File: src/rtl/aura_pkg.sv
// Shared types for the attention-tile arithmetic blocks.
// Operand and product widths are set by the INTEGER_WIDTH macro (default 16).
`ifndef INTEGER_WIDTH
`define INTEGER_WIDTH 16
`endif

package aura_pkg;

    localparam int INTEGER_WIDTH = `INTEGER_WIDTH;
    localparam int NUM_REQ_DEF   = 4;

    typedef logic signed [INTEGER_WIDTH-1:0]   operand_t;
    typedef logic signed [2*INTEGER_WIDTH-1:0] product_t;
    typedef logic [$clog2(NUM_REQ_DEF)-1:0]    tag_t;

endpackage

File: src/rtl/mul_tag_fifo.sv
// Tag FIFO recording the owner of every product in flight through the multiplier.
// Pointers wrap explicitly, so any DEPTH >= 1 works.
module mul_tag_fifo #(
    parameter int TAG_W = 2,
    parameter int DEPTH = 2
) (
    input  logic             clk,
    input  logic             rst,
    input  logic             push,
    input  logic [TAG_W-1:0] push_tag,
    input  logic             pop,
    output logic [TAG_W-1:0] head,
    output logic             full,
    output logic             empty
);

    localparam int PTR_W = (DEPTH > 1) ? $clog2(DEPTH) : 1;
    localparam int CNT_W = $clog2(DEPTH + 1);

    logic [TAG_W-1:0] mem [DEPTH];
    logic [PTR_W-1:0] wr_ptr;
    logic [PTR_W-1:0] rd_ptr;
    logic [CNT_W-1:0] count;
    logic             do_push;
    logic             do_pop;

    assign full    = (count == CNT_W'(DEPTH));
    assign empty   = (count == '0);
    assign head    = mem[rd_ptr];
    assign do_push = push && !full;
    assign do_pop  = pop && !empty;

    always_ff @(posedge clk) begin
        if (do_push) begin
            mem[wr_ptr] <= push_tag;
        end
    end

    always_ff @(posedge clk) begin
        if (rst) begin
            wr_ptr <= '0;
            rd_ptr <= '0;
            count  <= '0;
        end else begin
            if (do_push) begin
                wr_ptr <= (wr_ptr == PTR_W'(DEPTH - 1)) ? '0 : wr_ptr + 1'b1;
            end
            if (do_pop) begin
                rd_ptr <= (rd_ptr == PTR_W'(DEPTH - 1)) ? '0 : rd_ptr + 1'b1;
            end
            if (do_push && !do_pop) begin
                count <= count + 1'b1;
            end else if (do_pop && !do_push) begin
                count <= count - 1'b1;
            end
        end
    end

endmodule

File: src/rtl/mul_share_arbiter.sv
// Round-robin sharing of one pipelined multiplier among NUM_REQ requesters.
// Define ARB_STATS_EN to add saturating per-requester grant counters (grant_cnt).
//
// Handshakes: every channel is valid/ready; a transfer happens on a clock edge
// where both are high. Valid never waits on ready.
module mul_share_arbiter
    import aura_pkg::*;
#(
    parameter int NUM_REQ = 4,
    parameter int W_IN    = INTEGER_WIDTH,
    parameter int W_OUT   = 2 * W_IN,
    parameter int DEPTH   = 2,
    parameter int CNT_W   = 16
) (
    input  logic                    clk,
    input  logic                    rst,
    input  logic [NUM_REQ-1:0]      req_vld,
    output logic [NUM_REQ-1:0]      req_rdy,
    input  logic signed [W_IN-1:0]  req_a [NUM_REQ],
    input  logic signed [W_IN-1:0]  req_b [NUM_REQ],
    output logic [NUM_REQ-1:0]      resp_vld,
    input  logic [NUM_REQ-1:0]      resp_rdy,
    output logic [W_OUT-1:0]        resp_product,
    output logic                    mul_vld,
    input  logic                    mul_rdy,
    output logic signed [W_IN-1:0]  mul_a,
    output logic signed [W_IN-1:0]  mul_b,
    input  logic                    mul_res_vld,
    output logic                    mul_res_rdy,
    input  logic [W_OUT-1:0]        mul_product,
    output logic                    err_orphan
`ifdef ARB_STATS_EN
   ,output logic [CNT_W-1:0]        grant_cnt [NUM_REQ]
`endif
);

    localparam int TAG_W = (NUM_REQ > 1) ? $clog2(NUM_REQ) : 1;

    logic [TAG_W-1:0] ptr;
    logic [TAG_W-1:0] grant;
    logic [TAG_W-1:0] head;
    logic             fifo_full;
    logic             fifo_empty;
    logic             issue;
    logic             pop;

    // First requesting index at or after ptr, wrapping at NUM_REQ.
    always_comb begin
        int  idx;
        logic found;
        idx   = 0;
        found = 1'b0;
        grant = '0;
        for (int k = 0; k < NUM_REQ; k++) begin
            idx = int'(ptr) + k;
            if (idx >= NUM_REQ) begin
                idx = idx - NUM_REQ;
            end
            if (!found && req_vld[idx]) begin
                found = 1'b1;
                grant = TAG_W'(idx);
            end
        end
    end

    assign mul_vld = !rst && (|req_vld) && !fifo_full;
    assign issue   = mul_vld && mul_rdy;
    assign mul_a   = req_a[grant];
    assign mul_b   = req_b[grant];

    always_comb begin
        req_rdy = '0;
        if (issue) begin
            req_rdy[grant] = 1'b1;
        end
    end

    // Results return in issue order, so the FIFO head names the owner.
    always_comb begin
        resp_vld    = '0;
        mul_res_rdy = 1'b0;
        if (!rst && !fifo_empty) begin
            resp_vld[head] = mul_res_vld;
            mul_res_rdy    = resp_rdy[head];
        end
    end

    assign pop          = mul_res_vld && mul_res_rdy;
    assign resp_product = mul_product;

    mul_tag_fifo #(
        .TAG_W (TAG_W),
        .DEPTH (DEPTH)
    ) u_tag_fifo (
        .clk      (clk),
        .rst      (rst),
        .push     (issue),
        .push_tag (grant),
        .pop      (pop),
        .head     (head),
        .full     (fifo_full),
        .empty    (fifo_empty)
    );

    always_ff @(posedge clk) begin
        if (rst) begin
            ptr <= '0;
        end else if (issue) begin
            ptr <= (grant == TAG_W'(NUM_REQ - 1)) ? '0 : grant + 1'b1;
        end
    end

    always_ff @(posedge clk) begin
        if (rst) begin
            err_orphan <= 1'b0;
        end else if (mul_res_vld && fifo_empty) begin
            err_orphan <= 1'b1;
        end
    end

`ifdef ARB_STATS_EN
    always_ff @(posedge clk) begin
        for (int i = 0; i < NUM_REQ; i++) begin
            if (rst) begin
                grant_cnt[i] <= '0;
            end else if (issue && grant == TAG_W'(i) && grant_cnt[i] != {CNT_W{1'b1}}) begin
                grant_cnt[i] <= grant_cnt[i] + 1'b1;
            end
        end
    end
`else
    // CNT_W only sizes the stats counters.
    localparam int unused_cnt_w = CNT_W;
`endif

endmodule

File: config.mk
export PLATFORM = asap7
export DESIGN_NAME = mul_share_arbiter
export DESIGN_NICKNAME = d
export VERILOG_FILES = /design/src/rtl/aura_pkg.sv /design/src/rtl/mul_tag_fifo.sv /design/src/rtl/mul_share_arbiter.sv
export SDC_FILE = /design/constraint.sdc
export NUM_CORES = 1
export LEC_CHECK = 0
export ABC_AREA = 1
export BUFFER_PORTS_ARGS = -buffer_cell BUFx2_ASAP7_75t_R
export CAP_MARGIN = 0
export CORE_MARGIN = 3
export CORE_UTILIZATION = 49
export CORNER = TC
export DETAILED_ROUTE_END_ITERATION = 16
export HOLD_SLACK_MARGIN = 15.0
export PLACE_DENSITY = 0.86
export SYNTH_ARGS = -nofsm -noshare
export SYNTH_HDL_FRONTEND = slang
export SYNTH_HIERARCHICAL = 1
export SYNTH_MINIMUM_KEEP_SIZE = 0
export SYNTH_SLANG_ARGS = --single-unit
File: constraint.sdc
# times in ps, capacitances in fF
create_clock -name clk -period 440 [get_ports clk]
set_clock_uncertainty 20 [all_clocks]
set_input_delay 0 -clock clk [delete_from_list [all_inputs] [get_ports clk]]
set_output_delay 0 -clock clk [all_outputs]
set_load 1 [all_outputs]
File: asap7_excerpts/config.mk
# Some lines of asap7/config.mk
# The design's config.mk overrides what is set with ?=.
export DONT_USE_CELLS          = *x1p*_ASAP7* *xp*_ASAP7*
export DONT_USE_CELLS          += SDF* ICG*
export IO_PLACER_H             ?= M4
export IO_PLACER_V             ?= M5
export MIN_ROUTING_LAYER       ?= M2
export MIN_CLK_ROUTING_LAYER   ?= M4
export MAX_ROUTING_LAYER       ?= M7
File: asap7_excerpts/tech.lef
# Some lines of asap7/lef/asap7_tech_1x_201209.lef
LAYER M1
  TYPE ROUTING ;
  DIRECTION VERTICAL ;
  PITCH 0.036 ;
  WIDTH 0.018 ;
END M1
LAYER M2
  TYPE ROUTING ;
  DIRECTION HORIZONTAL ;
  WIDTH 0.018 ;
  PITCH 0.045 0.036 ;
END M2
LAYER M3
  TYPE ROUTING ;
  DIRECTION VERTICAL ;
  PITCH 0.036 ;
  WIDTH 0.018 ;
END M3
LAYER M4
  TYPE ROUTING ;
  DIRECTION HORIZONTAL ;
  PITCH 0.048 ;
  WIDTH 0.024 ;
END M4
LAYER M5
  TYPE ROUTING ;
  DIRECTION VERTICAL ;
  PITCH 0.048 ;
  WIDTH 0.024 ;
END M5
LAYER M6
  TYPE ROUTING ;
  DIRECTION HORIZONTAL ;
  PITCH 0.064 ;
  WIDTH 0.032 ;
END M6
LAYER M7
  TYPE ROUTING ;
  DIRECTION VERTICAL ;
  PITCH 0.064 ;
  WIDTH 0.032 ;
  TYPE ROUTING ;
  DIRECTION VERTICAL ;
END M7
# Some lines of asap7/lef/asap7sc7p5t_28_R_1x_220121a.lef
SITE asap7sc7p5t
  CLASS CORE ;
  SIZE 0.054 BY 0.270 ;
END asap7sc7p5t
File: asap7_excerpts/setRC.tcl
# Some lines of asap7/setRC.tcl
# Resistance in kohm and capacitance in fF, per um of wire. Final timing uses extracted values instead.
set_layer_rc -layer M2 -resistance 4.62311E-02 -capacitance 1.84542E-01
set_layer_rc -layer M3 -resistance 3.63251E-02 -capacitance 1.53955E-01
set_layer_rc -layer M4 -resistance 2.03083E-02 -capacitance 1.89434E-01
set_layer_rc -layer M5 -resistance 1.93005E-02 -capacitance 1.71593E-01
set_layer_rc -layer M6 -resistance 1.18619E-02 -capacitance 1.76146E-01
set_layer_rc -layer M7 -resistance 1.25311E-02 -capacitance 1.47030E-01
set_wire_rc -signal -resistance 3.23151E-02 -capacitance 1.73323E-01
set_wire_rc -clock -resistance 5.13971E-02 -capacitance 1.44549E-01
File: asap7_excerpts/cells.lib
/* An excerpt, not the whole library; the values are those that the flow read. Cells: for some kinds
   of gate, the type with the most instances after synthesis (run 1). Some cells of the worst setup
   path after synthesis (run 1) are included. Some of that path's arcs have their delay table, in
   full. The other tables are samples, cut to their first index points. All files have the units and
   conditions of the first. Everything else is left out. */
/* asap7/lib/NLDM/asap7sc7p5t_AO_RVT_TT_nldm_211120.lib.gz */
library (asap7sc7p5t_AO_RVT_TT_nldm_211120) {
  delay_model : table_lookup;
  capacitive_load_unit (1,ff);
  leakage_power_unit : "1pW";
  time_unit : "1ps";
  voltage_unit : "1V";
  input_threshold_pct_fall : 50;
  input_threshold_pct_rise : 50;
  nom_temperature : 25;
  nom_voltage : 0.7;
  output_threshold_pct_fall : 50;
  output_threshold_pct_rise : 50;
  slew_lower_threshold_pct_fall : 10;
  slew_lower_threshold_pct_rise : 10;
  slew_upper_threshold_pct_fall : 90;
  slew_upper_threshold_pct_rise : 90;
  operating_conditions (PVT_0P7V_25C) {
    process : 1;
    temperature : 25;
    voltage : 0.7;
  }
  cell (AOI21x1_ASAP7_75t_R) {
    area : 0.11664;
    leakage_power () {
      value : 126.959;
    }
    pin (Y) {
      direction : output;
      function : "(!A1 * !B) + (!A2 * !B)";
    }
    pin (A1) {
      direction : input;
      capacitance : 1.11252;
    }
    pin (A2) {
      direction : input;
      capacitance : 0.963289;
    }
    pin (B) {
      direction : input;
      capacitance : 1.13437;
    }
  }
}
/* asap7/lib/NLDM/asap7sc7p5t_INVBUF_RVT_TT_nldm_220122.lib.gz */
library (asap7sc7p5t_INVBUF_RVT_TT_nldm_211120) {
  lu_table_template (delay_template_7x7_x1) {
    variable_1 : input_net_transition;
    variable_2 : total_output_net_capacitance;
  }
  cell (BUFx6f_ASAP7_75t_R) {
    area : 0.1458;
    pin (Y) {
      direction : output;
      function : "A";
      timing () {
        related_pin : "A";
        timing_sense : positive_unate;
        timing_type : combinational;
        cell_fall (delay_template_7x7_x1) {
          index_1 ("5, 10, 20, 40, 80, 160, 320");
          index_2 ("2.88, 5.76, 11.52, 23.04, 46.08, 92.16, 184.32");
          values ( \
            "15.8558, 18.1043, 21.8641, 28.5753, 41.4033, 66.7055, 117.228", \
            "17.6858, 19.9362, 23.7036, 30.4251, 43.2495, 68.5685, 119.083", \
            "21.2604, 23.4789, 27.2467, 33.9522, 46.7578, 72.028, 122.543", \
            "27.2737, 29.6023, 33.501, 40.2615, 53.0502, 78.4474, 128.971", \
            "35.5785, 38.1133, 42.1747, 49.1103, 61.9839, 87.2891, 137.748", \
            "46.8189, 49.6562, 54.0969, 61.3466, 74.2953, 99.6163, 150.213", \
            "62.2754, 65.5446, 70.569, 78.3292, 91.6669, 116.761, 167" \
          );
        }
      }
    }
    pin (A) {
      direction : input;
      capacitance : 1.20287;
    }
  }
  cell (INVx1_ASAP7_75t_R) {
    area : 0.04374;
    leakage_power () {
      value : 51.1588;
    }
    pin (Y) {
      direction : output;
      function : "!A";
    }
    pin (A) {
      direction : input;
      capacitance : 0.619928;
    }
  }
}
/* asap7/lib/NLDM/asap7sc7p5t_OA_RVT_TT_nldm_211120.lib.gz */
library (asap7sc7p5t_OA_RVT_TT_nldm_211120) {
  cell (OAI21x1_ASAP7_75t_R) {
    area : 0.11664;
    leakage_power () {
      value : 140.085;
    }
    pin (Y) {
      direction : output;
      function : "(!A1 * !A2) + (!B)";
    }
    pin (A1) {
      direction : input;
      capacitance : 1.1124;
    }
    pin (A2) {
      direction : input;
      capacitance : 0.952497;
    }
    pin (B) {
      direction : input;
      capacitance : 1.25069;
    }
  }
}
/* asap7/lib/NLDM/asap7sc7p5t_SIMPLE_RVT_TT_nldm_211120.lib.gz */
library (asap7sc7p5t_SIMPLE_RVT_TT_nldm_211120) {
  lu_table_template (delay_template_7x7_x1) {
    variable_1 : input_net_transition;
    variable_2 : total_output_net_capacitance;
  }
  power_lut_template (power_template_7x7_x1) {
    variable_1 : input_transition_time;
    variable_2 : total_output_net_capacitance;
  }
  cell (NAND2x2_ASAP7_75t_R) {
    area : 0.1458;
    leakage_power () {
      value : 182.471;
    }
    pin (Y) {
      direction : output;
      function : "(!A) + (!B)";
    }
    pin (A) {
      direction : input;
      capacitance : 1.92205;
    }
    pin (B) {
      direction : input;
      capacitance : 2.03952;
    }
  }
  cell (NAND3x1_ASAP7_75t_R) {
    area : 0.16038;
    pin (Y) {
      direction : output;
      function : "(!A) + (!B) + (!C)";
      timing () {
        related_pin : "C";
        timing_sense : negative_unate;
        timing_type : combinational;
        cell_fall (delay_template_7x7_x1) {
          index_1 ("5, 10, 20, 40, 80, 160, 320");
          index_2 ("0.72, 1.44, 2.88, 5.76, 11.52, 23.04, 46.08");
          values ( \
            "8.98419, 11.025, 15.0662, 23.1129, 39.1768, 71.2903, 135.453", \
            "10.2093, 12.2665, 16.32, 24.3774, 40.4482, 72.559, 136.72", \
            "11.9263, 14.1592, 18.3681, 26.4373, 42.5182, 74.6238, 138.799", \
            "14.2507, 16.7711, 21.4005, 29.9512, 46.1437, 78.2682, 142.444", \
            "17.0553, 20.2174, 25.7189, 35.3812, 52.5963, 85.1396, 149.355", \
            "19.2077, 23.7059, 30.9937, 42.9956, 62.8833, 98.0718, 162.769", \
            "18.0246, 24.7019, 35.4982, 52.0022, 77.2179, 117.844, 188.809" \
          );
        }
      }
    }
    pin (A) {
      direction : input;
      capacitance : 1.29358;
    }
    pin (B) {
      direction : input;
      capacitance : 1.26033;
    }
    pin (C) {
      direction : input;
      capacitance : 1.208;
    }
  }
  cell (NOR3x1_ASAP7_75t_R) {
    area : 0.16038;
    leakage_power () {
      value : 93.686;
    }
    pin (Y) {
      direction : output;
      function : "(!A * !B * !C)";
      internal_power () {
        related_pin : "C";
        rise_power (power_template_7x7_x1) {
          index_1 ("5, 10");
          index_2 ("0.72, 1.44");
          values ( \
            "0.596023, 0.596877", \
            "0.59301, 0.595078" \
          );
        }
      }
    }
    pin (A) {
      direction : input;
      capacitance : 1.31584;
    }
    pin (B) {
      direction : input;
      capacitance : 1.27821;
    }
    pin (C) {
      direction : input;
      capacitance : 1.2352;
    }
  }
}
# --- The excerpt's cells in the synthesized netlist (run 1) ---
synth_cell_usage:
  columns: ["cell_type", "count", "total_area_um2"]
  rows:
  - ["INVx1", 147, 6.430]
  - ["OAI21x1", 80, 9.331]
  - ["AOI21x1", 76, 8.865]
  - ["NOR3x1", 65, 10.425]
  - ["NAND2x2", 37, 5.395]
  - ["BUFx6f", 7, 1.021]
  - ["NAND3x1", 5, 0.802]
  - ["other types (21)", 163, 18.021]
  - ["all cells", 580, 60.288]

# --- Cell delays on the worst setup path before layout (run 1) ---
# Ideal clock, no wire load.
synth_launch:
  path_type: "register to register"
  launch_clock_arrival_ps: 0.0
synth_arcs:
  columns: ["cell_type", "pins", "edge_in_out", "input_slew_ps", "load_cap_fF", "arc_delay_ps", "t_out_ps"]
  rows:
  - ["DFFHQNx1", "CLK -> QN", "rise -> fall", 0.0, 1.20, 47.2, 47.2]
  - ["BUFx6f", "A -> Y", "fall -> fall", 22.9, 8.89, 26.4, 73.6]
  - ["BUFx12f", "A -> Y", "fall -> fall", 15.0, 12.80, 22.7, 96.3]
  - ["NAND2x1", "A -> Y", "fall -> rise", 13.1, 1.25, 15.5, 111.7]
  - ["OAI21x1", "B -> Y", "rise -> fall", 18.5, 1.01, 13.1, 124.8]
  - ["NOR2x1", "B -> Y", "fall -> rise", 15.6, 2.10, 17.1, 141.9]
  - ["NAND2x1", "A -> Y", "rise -> fall", 23.8, 2.01, 15.5, 157.4]
  - ["NOR2x1", "B -> Y", "fall -> rise", 17.4, 0.96, 12.8, 170.2]
  - ["AOI21x1", "A2 -> Y", "rise -> fall", 15.6, 1.85, 13.6, 183.8]
  - ["NAND2x2", "A -> Y", "fall -> rise", 20.7, 14.86, 43.0, 226.8]
  - ["BUFx6f", "A -> Y", "rise -> rise", 72.5, 13.37, 38.4, 265.2]
  - ["NAND3x1", "C -> Y", "rise -> fall", 25.4, 2.04, 16.7, 281.9]
  - ["NAND2x2", "B -> Y", "fall -> rise", 28.8, 0.56, 13.0, 294.9]
synth_path_end:
  arrival_ps: 294.9
  required_time_ps: 399.4
  slack_ps: 104.6

==> metrics.md, run 1 <==
| Metric | Value |
|---|---|
| Outcome | `completed` |
| Main area contributors after synthesis | `NOR3x1 (17%), OAI21x1 (15%), AOI21x1 (15%)` |
| TritonCTS Buffers | `3` |
| Vertical die dimension | `17.1 um` |
| Relative slew slack | `69.3%` |
| Master cell of the clock root buffer | `BUFx4` |
| Net switching power | `0.270 mW` |
| Register share of total power | `9.1%` |
| Global-route congestion overflow total | `0` |
| Top-area cell type share of the netlist area | `17.3%` |
| Number of ports placed on the die boundary | `247` |
| Pwr per Cell Area | `6230 mW/mm^2` |
| Synthesized netlist net count | `752` |
| Final Critical Period | `429 ps` |
| Leakage power summed over all cells | `64.3 nW` |
| Required time of the critical path | `420 ps` |
| Highest net fanout along the worst path | `28` |
| Final core utilization | `68.4%` |
| Peak supply drop | `3.85 mV` |
| Crit path capture type | `output pin` |
| Row cnt | `40` |
| Initial DRC count | `81` |
| Worst-Margin Slew | `98.3 ps` |
| Setup crit start kind | `flip-flop` |
| Vias after detailed routing | `5607` |
| CTS tree | `built` |
| Setup violation total in the final timing report | `0` |
| Tcrit/Tclk final | `97.5%` |
| Fmax | `2330 MHz` |
| Clock Sink Count | `12` |
| Logic gate share of total power | `85.5%` |
| Number of nets in the layout | `1008` |
| Post-synthesis average cell area | `0.104 sq um` |
| Arrival time reported for the critical path endpoint | `409 ps` |
| Number of standard cells in the final layout excluding fillers | `915` |
| Type of the tightest min-delay check | `in2reg` |
| Average routed wire per standard cell | `2.27 um` |
| Layout overhead on the synthesized area | `35.0%` |
| Max-capacitance violation count | `0` |
| Worst slack at placement | `52.8 ps` |
| Number of cells produced by synthesis | `580` |
| Switching power as a share of total power | `53.3%` |
| Placed cells | `796` |
| Post-synth cell types | `28` |
| Number of warnings issued by yosys | `33` |
| Global-route wire length before repair | `2970 um` |
| Number of inserted diodes | `0` |
| WS Path Type | `reg2out` |
| Number of inserted filler cells in the final layout | `611` |
| Internal power summed over all cells | `0.236 mW` |
| Endpoints failing hold | `0` |
| Placer's final routability congestion estimate | `0.552` |
| Total global routing track utilization | `8.08%` |
| Maximum number of buffers from clock root to sink | `2` |
| Starting density of the core | `50.7%` |
| Detail-routed via count per cell | `6.13` |
| Vias in the first global route | `5566` |
| Final-report max-slew violation count | `0` |
| Area of the core | `119 sq um` |
| Overall die width | `17.1 um` |
| Port Buffers | `182` |
| Clk Latency, worst-skew pair | `49 ps` |
| Sequential Area | `3.51 sq um` |
| Maximum number of pins on one net before global-route repair | `56` |
| Half-perimeter wire length after placement | `1560 um` |
| Flip-flop and latch count after synthesis | `12` |
| Combined area of all synthesized cells | `60.3 sq um` |
| Number of antenna-violating nets in the routed design | `0` |
| Cell accounting for the most synthesized area | `NOR3x1` |
| Sequential fraction of the synthesis area | `5.80%` |
| First drt pass iteration count | `4` |
| Summed negative setup slack over all endpoints | `0 ps` |
| Clock-pin slew on the worst setup and hold paths | `17 ps` |
| Number of H-tree branching levels | `1` |
| Clock power frac | `5.5%` |
| Total routed wirelength | `2070 um` |
| DRC | `0` |
| Crit path setup slack, layout | `11.1 ps` |
| Area occupied by multi-input gates | `42.9 sq um` |
| Area of the die | `292 sq um` |
| Share of post-route cells with drive strength above 1 | `46.2%` |
==> through the flow <==
stage	cell area, sq um	power, mW	hold WS, ps
after global routing	81.4	0.532	20.2
after floorplan	60.3	0.384	-25.3
final	81.4	0.507	17.0
after detailed placement	71.8	0.454	-20.0
after global placement	71.8	0.452	-20.0
after CTS	80.0	0.500	16.2
==> layer usage <==
metal	wire length, um	vias up	GRT usage [%]	share of wire (%)
M1	-	2272	-	-
M2	559	2743	13.3	27
M3	768	413	13.1	37
M4	452	179	8.53	22
M5	294	0	5.75	14
M6	0	0	0	0
M7	0	-	0	0
==> worst max-delay path, stage by stage, from the launching register on <==
cell and delay, ps:
DFFHQNx1 53, BUFx10 34, AND2x2 30, OAI21x1 21, AND2x4 29, NAND2x2 12
INVx2 9, OAI21x1 23, BUFx16f 33, AOI21x1 26, OAI21x1 16, NAND2x2 17
BUFx2 20
==> synthesized netlist by cell type <==
| library cell | n |
|---|---|
| BUFx2 | 35 |
| DFFHQNx1 | 12 |
| NOR3x1 | 65 |
| BUFx12f | 4 |
| INVx1 | 147 |
| NAND3x1 | 5 |
| AND3x1 | 11 |
| AOI21x1 | 76 |
| AND4x1 | 1 |
| AND2x4 | 1 |
| AOI22x1 | 1 |
| BUFx6f | 7 |
| NOR2x2 | 6 |
| OR4x1 | 1 |
| NAND2x1 | 26 |
| INVx2 | 3 |
| XNOR2x2 | 1 |
| BUFx3 | 14 |
| XOR2x1 | 1 |
| INVx8 | 1 |
| AND2x2 | 6 |
| NAND3x2 | 1 |
| INVx3 | 2 |
| NAND2x2 | 37 |
| OAI21x1 | 80 |
| BUFx4f | 11 |
| AO21x1 | 6 |
| NOR2x1 | 19 |
==> flip-flops by register name, indices dropped and copies added (netlist names), named ones only <==
name and cells:
err_orphan 1, ptr 2, u_tag_fifo/wr_ptr 1, u_tag_fifo/count 2, u_tag_fifo/mem 4, u_tag_fifo/rd_ptr 1
==> logic make-up after synthesis <==
| kind of cell | after synthesis | share of synthesized area (%) |
|---|---|---|
| buf+inv | 224 | 23.3 |
| simple gates | 179 | 39.1 |
| compound gates | 163 | 31.3 |
| flops | 12 | 5.80 |
| xor+xnor | 2 | 0.556 |
==> power by group through the flow <==
| stage | combinational, mW | sequential (mW) | clock, mW |
|---|---|---|---|
| floorplan | 0.338 | 0.0456 | 0 |
| global placement | 0.405 | 0.0471 | 0 |
| detailed placement | 0.407 | 0.0471 | 0 |
| CTS | 0.426 | 0.0460 | 0.0281 |
| global route | 0.457 | 0.0462 | 0.0291 |
| finish | 0.433 | 0.0460 | 0.0277 |
==> worst paths after layout <==
kind / slack, ps / start / cells past startpoint / to
max: 11 / ptr[0] / 12 / mul_b[8]
min: 17 / mul_rdy / 6 / ptr[1]
max reg2reg: 81 / ptr[0] / 10 / ptr[0]
min reg2reg: 43 / u_tag_fifo/mem[0][1] / 3 / u_tag_fifo/mem[0][1]
==> final cells by class <==
cell class,instances,share of cell area (%)
inverter,153,8.49
clock buffer,4,0.520
sequential,12,4.32
timing repair buffer,322,31.1
multi-input combinational,344,52.7
tap,80,2.87
==> placed cells by master, fill, tap and decap left out, types with 2 or more instances in the layout <==
cell type and instances:
DFFHQNx1 11, INVx3 3, AOI21x1 76, NOR3x1 65
OAI21x1 80, NOR2x2 6, BUFx2 289, BUFx6f 8
BUFx4 3, AND2x2 5, BUFx3 15, AND2x4 2
BUFx10 4, NAND2x1 25, BUFx4f 5, NAND2x2 38
NAND3x1 5, AND3x1 11, NOR2x1 19, INVx2 2
INVx1 147, AO21x1 6
==> what timing repair did <==
item / in CTS / in global routing
gates cloned: 0 / 2
hold buffers: 107 / 0
setup endpoints to repair: 8 / 34
setup buffers: 0 / 6
pin swaps: 0 / 4
resized for setup: 1 / 13
hold endpoints to repair: 40 / 0
Power figures use the tool's default switching activity.
==> run 2: changes to the inputs <==
--- a/constraint.sdc
+++ b/constraint.sdc
@@ -5,2 +5,2 @@
 set_output_delay 0 -clock clk [all_outputs]
-set_load 1 [all_outputs]
+set_load 5 [all_outputs]
==> run 2 against run 1 <==
  * Total power up 9.4%
  * Clock power down 19%
  * Routed wire length down 1.5%
  * Via count down 3.5%
  * Worst hold slack better by 1.5 ps
  * Die area unchanged
  * Maximum frequency down 0.26%
  * Setup slack worse by 1.1 ps
  * Final cell count down 5.1%
  * Core utilization down 3.0 points
  * Critical path type unchanged
==> metrics.md, run 2 (synthesis results as in run 1) <==
| Metric | Value |
|---|---|
| Final core utilization | `65.4%` |
| Port Buffers | `182` |
| Setup repair after global routing missed its margin | `yes` |
| Starting density of the core | `50.7%` |
| Average routed wire per standard cell | `2.35 um` |
| CTS tree | `built` |
| Total global routing track utilization | `7.89%` |
| Number of nets in the layout | `962` |
| Row cnt | `40` |
| Outcome | `completed` |
| Endpoints failing hold | `0` |
| WS Path Type | `reg2out` |
| Master cell of the clock root buffer | `BUFx4` |
| Critical Path Source | `ptr[0]` |
| Required time of the critical path | `420 ps` |
| Number of antenna-violating nets in the routed design | `0` |
| Placer's final routability congestion estimate | `0.534` |
| Initial DRC count | `125` |
| Share of post-route cells with drive strength above 1 | `43.1%` |
| Number of ports placed on the die boundary | `247` |
| Most flops, register | `u_tag_fifo/mem` |
| Detail-routed via count per cell | `6.23` |
| Pwr per Cell Area | `7130 mW/mm^2` |
| Layout overhead on the synthesized area | `29.0%` |
| Area of the die | `292 sq um` |
| Worst slack on hold paths | `18.5 ps` |
| Fmax | `2330 MHz` |
| Most frequent standard cell in the layout excluding fill and tap cells | `BUFx2` |
| Number of inserted diodes | `0` |
| Crit Reg-Reg Endpoint | `ptr[0]` |
| Leakage power summed over all cells | `59.9 nW` |
| Vertical die dimension | `17.1 um` |
| Crit path capture type | `output pin` |
| Clk Latency, worst-skew pair | `48 ps` |
| Global-route congestion overflow total | `0` |
| Final total power | `0.555 mW` |
| Number of standard cells in the final layout excluding fillers | `868` |
| DRC | `0` |
| Final Critical Period | `430 ps` |
| Clock-pin slew on the worst setup and hold paths | `17 ps` |
| Relative slew slack | `74.3%` |
| Clock Sink Count | `12` |
| M2 wire length | `529 um` |
| Maximum number of buffers from clock root to sink | `2` |
| Area of the core | `119 sq um` |
| Setup crit start kind | `flip-flop` |
| Highest net fanout along the worst path | `20` |
| Maximum number of pins on one net before global-route repair | `41` |
| Final-report max-slew violation count | `0` |
| Max-capacitance violation count | `0` |
| Summed negative setup slack over all endpoints | `0 ps` |
| Vias in the first global route | `5383` |
| Launch point of the worst reg-to-reg path | `ptr[0]` |
| Worst-Margin Slew | `82.2 ps` |
| Routed wl M4 | `434 um` |
| Global-route wire length before repair | `2870 um` |
| Number of H-tree branching levels | `1` |
| Setup slack of the most critical reg-to-reg path | `77 ps` |
| TritonCTS Buffers | `3` |
| WL M3 | `798 um` |
| Largest register FFs | `4` |
| Worst Reg2Reg Path Length in Cells | `11` |
| Half-perimeter wire length after placement | `1530 um` |
| Tcrit/Tclk final | `97.7%` |
| Uppermost metal layer occupied by signal nets | `M5` |
| Arrival time reported for the critical path endpoint | `410 ps` |
| Total routed wirelength | `2040 um` |
| Peak supply drop | `3.85 mV` |
| Overall die width | `17.1 um` |
| Setup violation total in the final timing report | `0` |
| Highest-count cells in the layout ignoring fill and taps | `BUFx2 (258), INVx1 (147), OAI21x1 (80), AOI21x1 (76), NOR3x1 (63)` |
| Registers with the highest flip-flop counts | `u_tag_fifo/mem (4), ptr (2), u_tag_fifo/count (2)` |
| Type of the tightest min-delay check | `in2reg` |
| First drt pass iteration count | `4` |
| Placed cells | `784` |
| Critical path endpoint | `mul_b[1]` |
| Vias after detailed routing | `5408` |
## run 2: layer usage
| metal | up-vias | global-route usage, % |
|---|---|---|
| M2 | 2657 | 12.1 |
| M7 | - | 0 |
| M4 | 172 | 8.46 |
| M6 | 0 | 0 |
| M1 | 2178 | - |
| M5 | 0 | 5.51 |
| M3 | 401 | 13.5 |
## run 2: where the power goes
| part | internal (mW) | total (mW) | switching, mW |
|---|---|---|---|
| Combinational | 0.168 | 0.486 | 0.317 |
| Sequential | 0.0416 | 0.0461 | 0.00450 |
| Clock | 0.0123 | 0.0225 | 0.0102 |
| Total | 0.222 | 0.555 | 0.332 |
## run 2: how the worst min path moves through the flow
stage | from | end | slack (ps) | cells after the start
5_1_grt | mul_product[13] | resp_product[13] | 20 | 2
6_report | mul_rdy | ptr[1] | 18 | 6
3_3_place_gp | mul_product[0] | resp_product[0] | -20 | 0
4_1_cts | req_vld[0] | ptr[1] | 17 | 8
2_1_floorplan | rst | ptr[0] | -25 | 1
3_5_place_dp | mul_product[0] | resp_product[0] | -20 | 0
## run 2: area by class of cell
| cell class | instances | area (sq um) |
|---|---|---|
| tap | 80 | 2.33 |
| multi-input combinational | 344 | 43.0 |
| sequential | 12 | 3.51 |
| fill | 639 | 41.2 |
| clock buffer | 3 | 0.306 |
| inverter | 153 | 6.91 |
| timing repair buffer | 276 | 21.7 |
## run 2: stage by stage
step | setup slack, ps | cell area [sq um]
floorplan | 94.2 | 60.3
CTS | -0.0621 | 76.5
finish | 10.0 | 77.8
global placement | 33.4 | 70.2
detailed placement | 28.2 | 70.2
global route | -4.97 | 77.8
## run 2: what timing repair did
| item | in CTS | in global routing |
|---|---|---|
| endpoints found under the hold margin | 40 | 0 |
| resized for setup | 18 | 21 |
| cloned | 0 | 4 |
| hold buffers | 76 | 0 |
| setup buffers | 0 | 1 |
| pin swaps | 0 | 3 |
| endpoints found under the setup margin | 33 | 34 |
## run 2: critical path: stages, from the launching register on
cell	delay, ps
DFFHQNx1	54
BUFx10	35
XOR2x1	35
OAI21x1	22
NAND2x2	17
NOR2x2	21
AOI21x1	19
NAND2x2	27
BUFx5	51
OAI21x1	28
NAND2x2	14
BUFx2	29
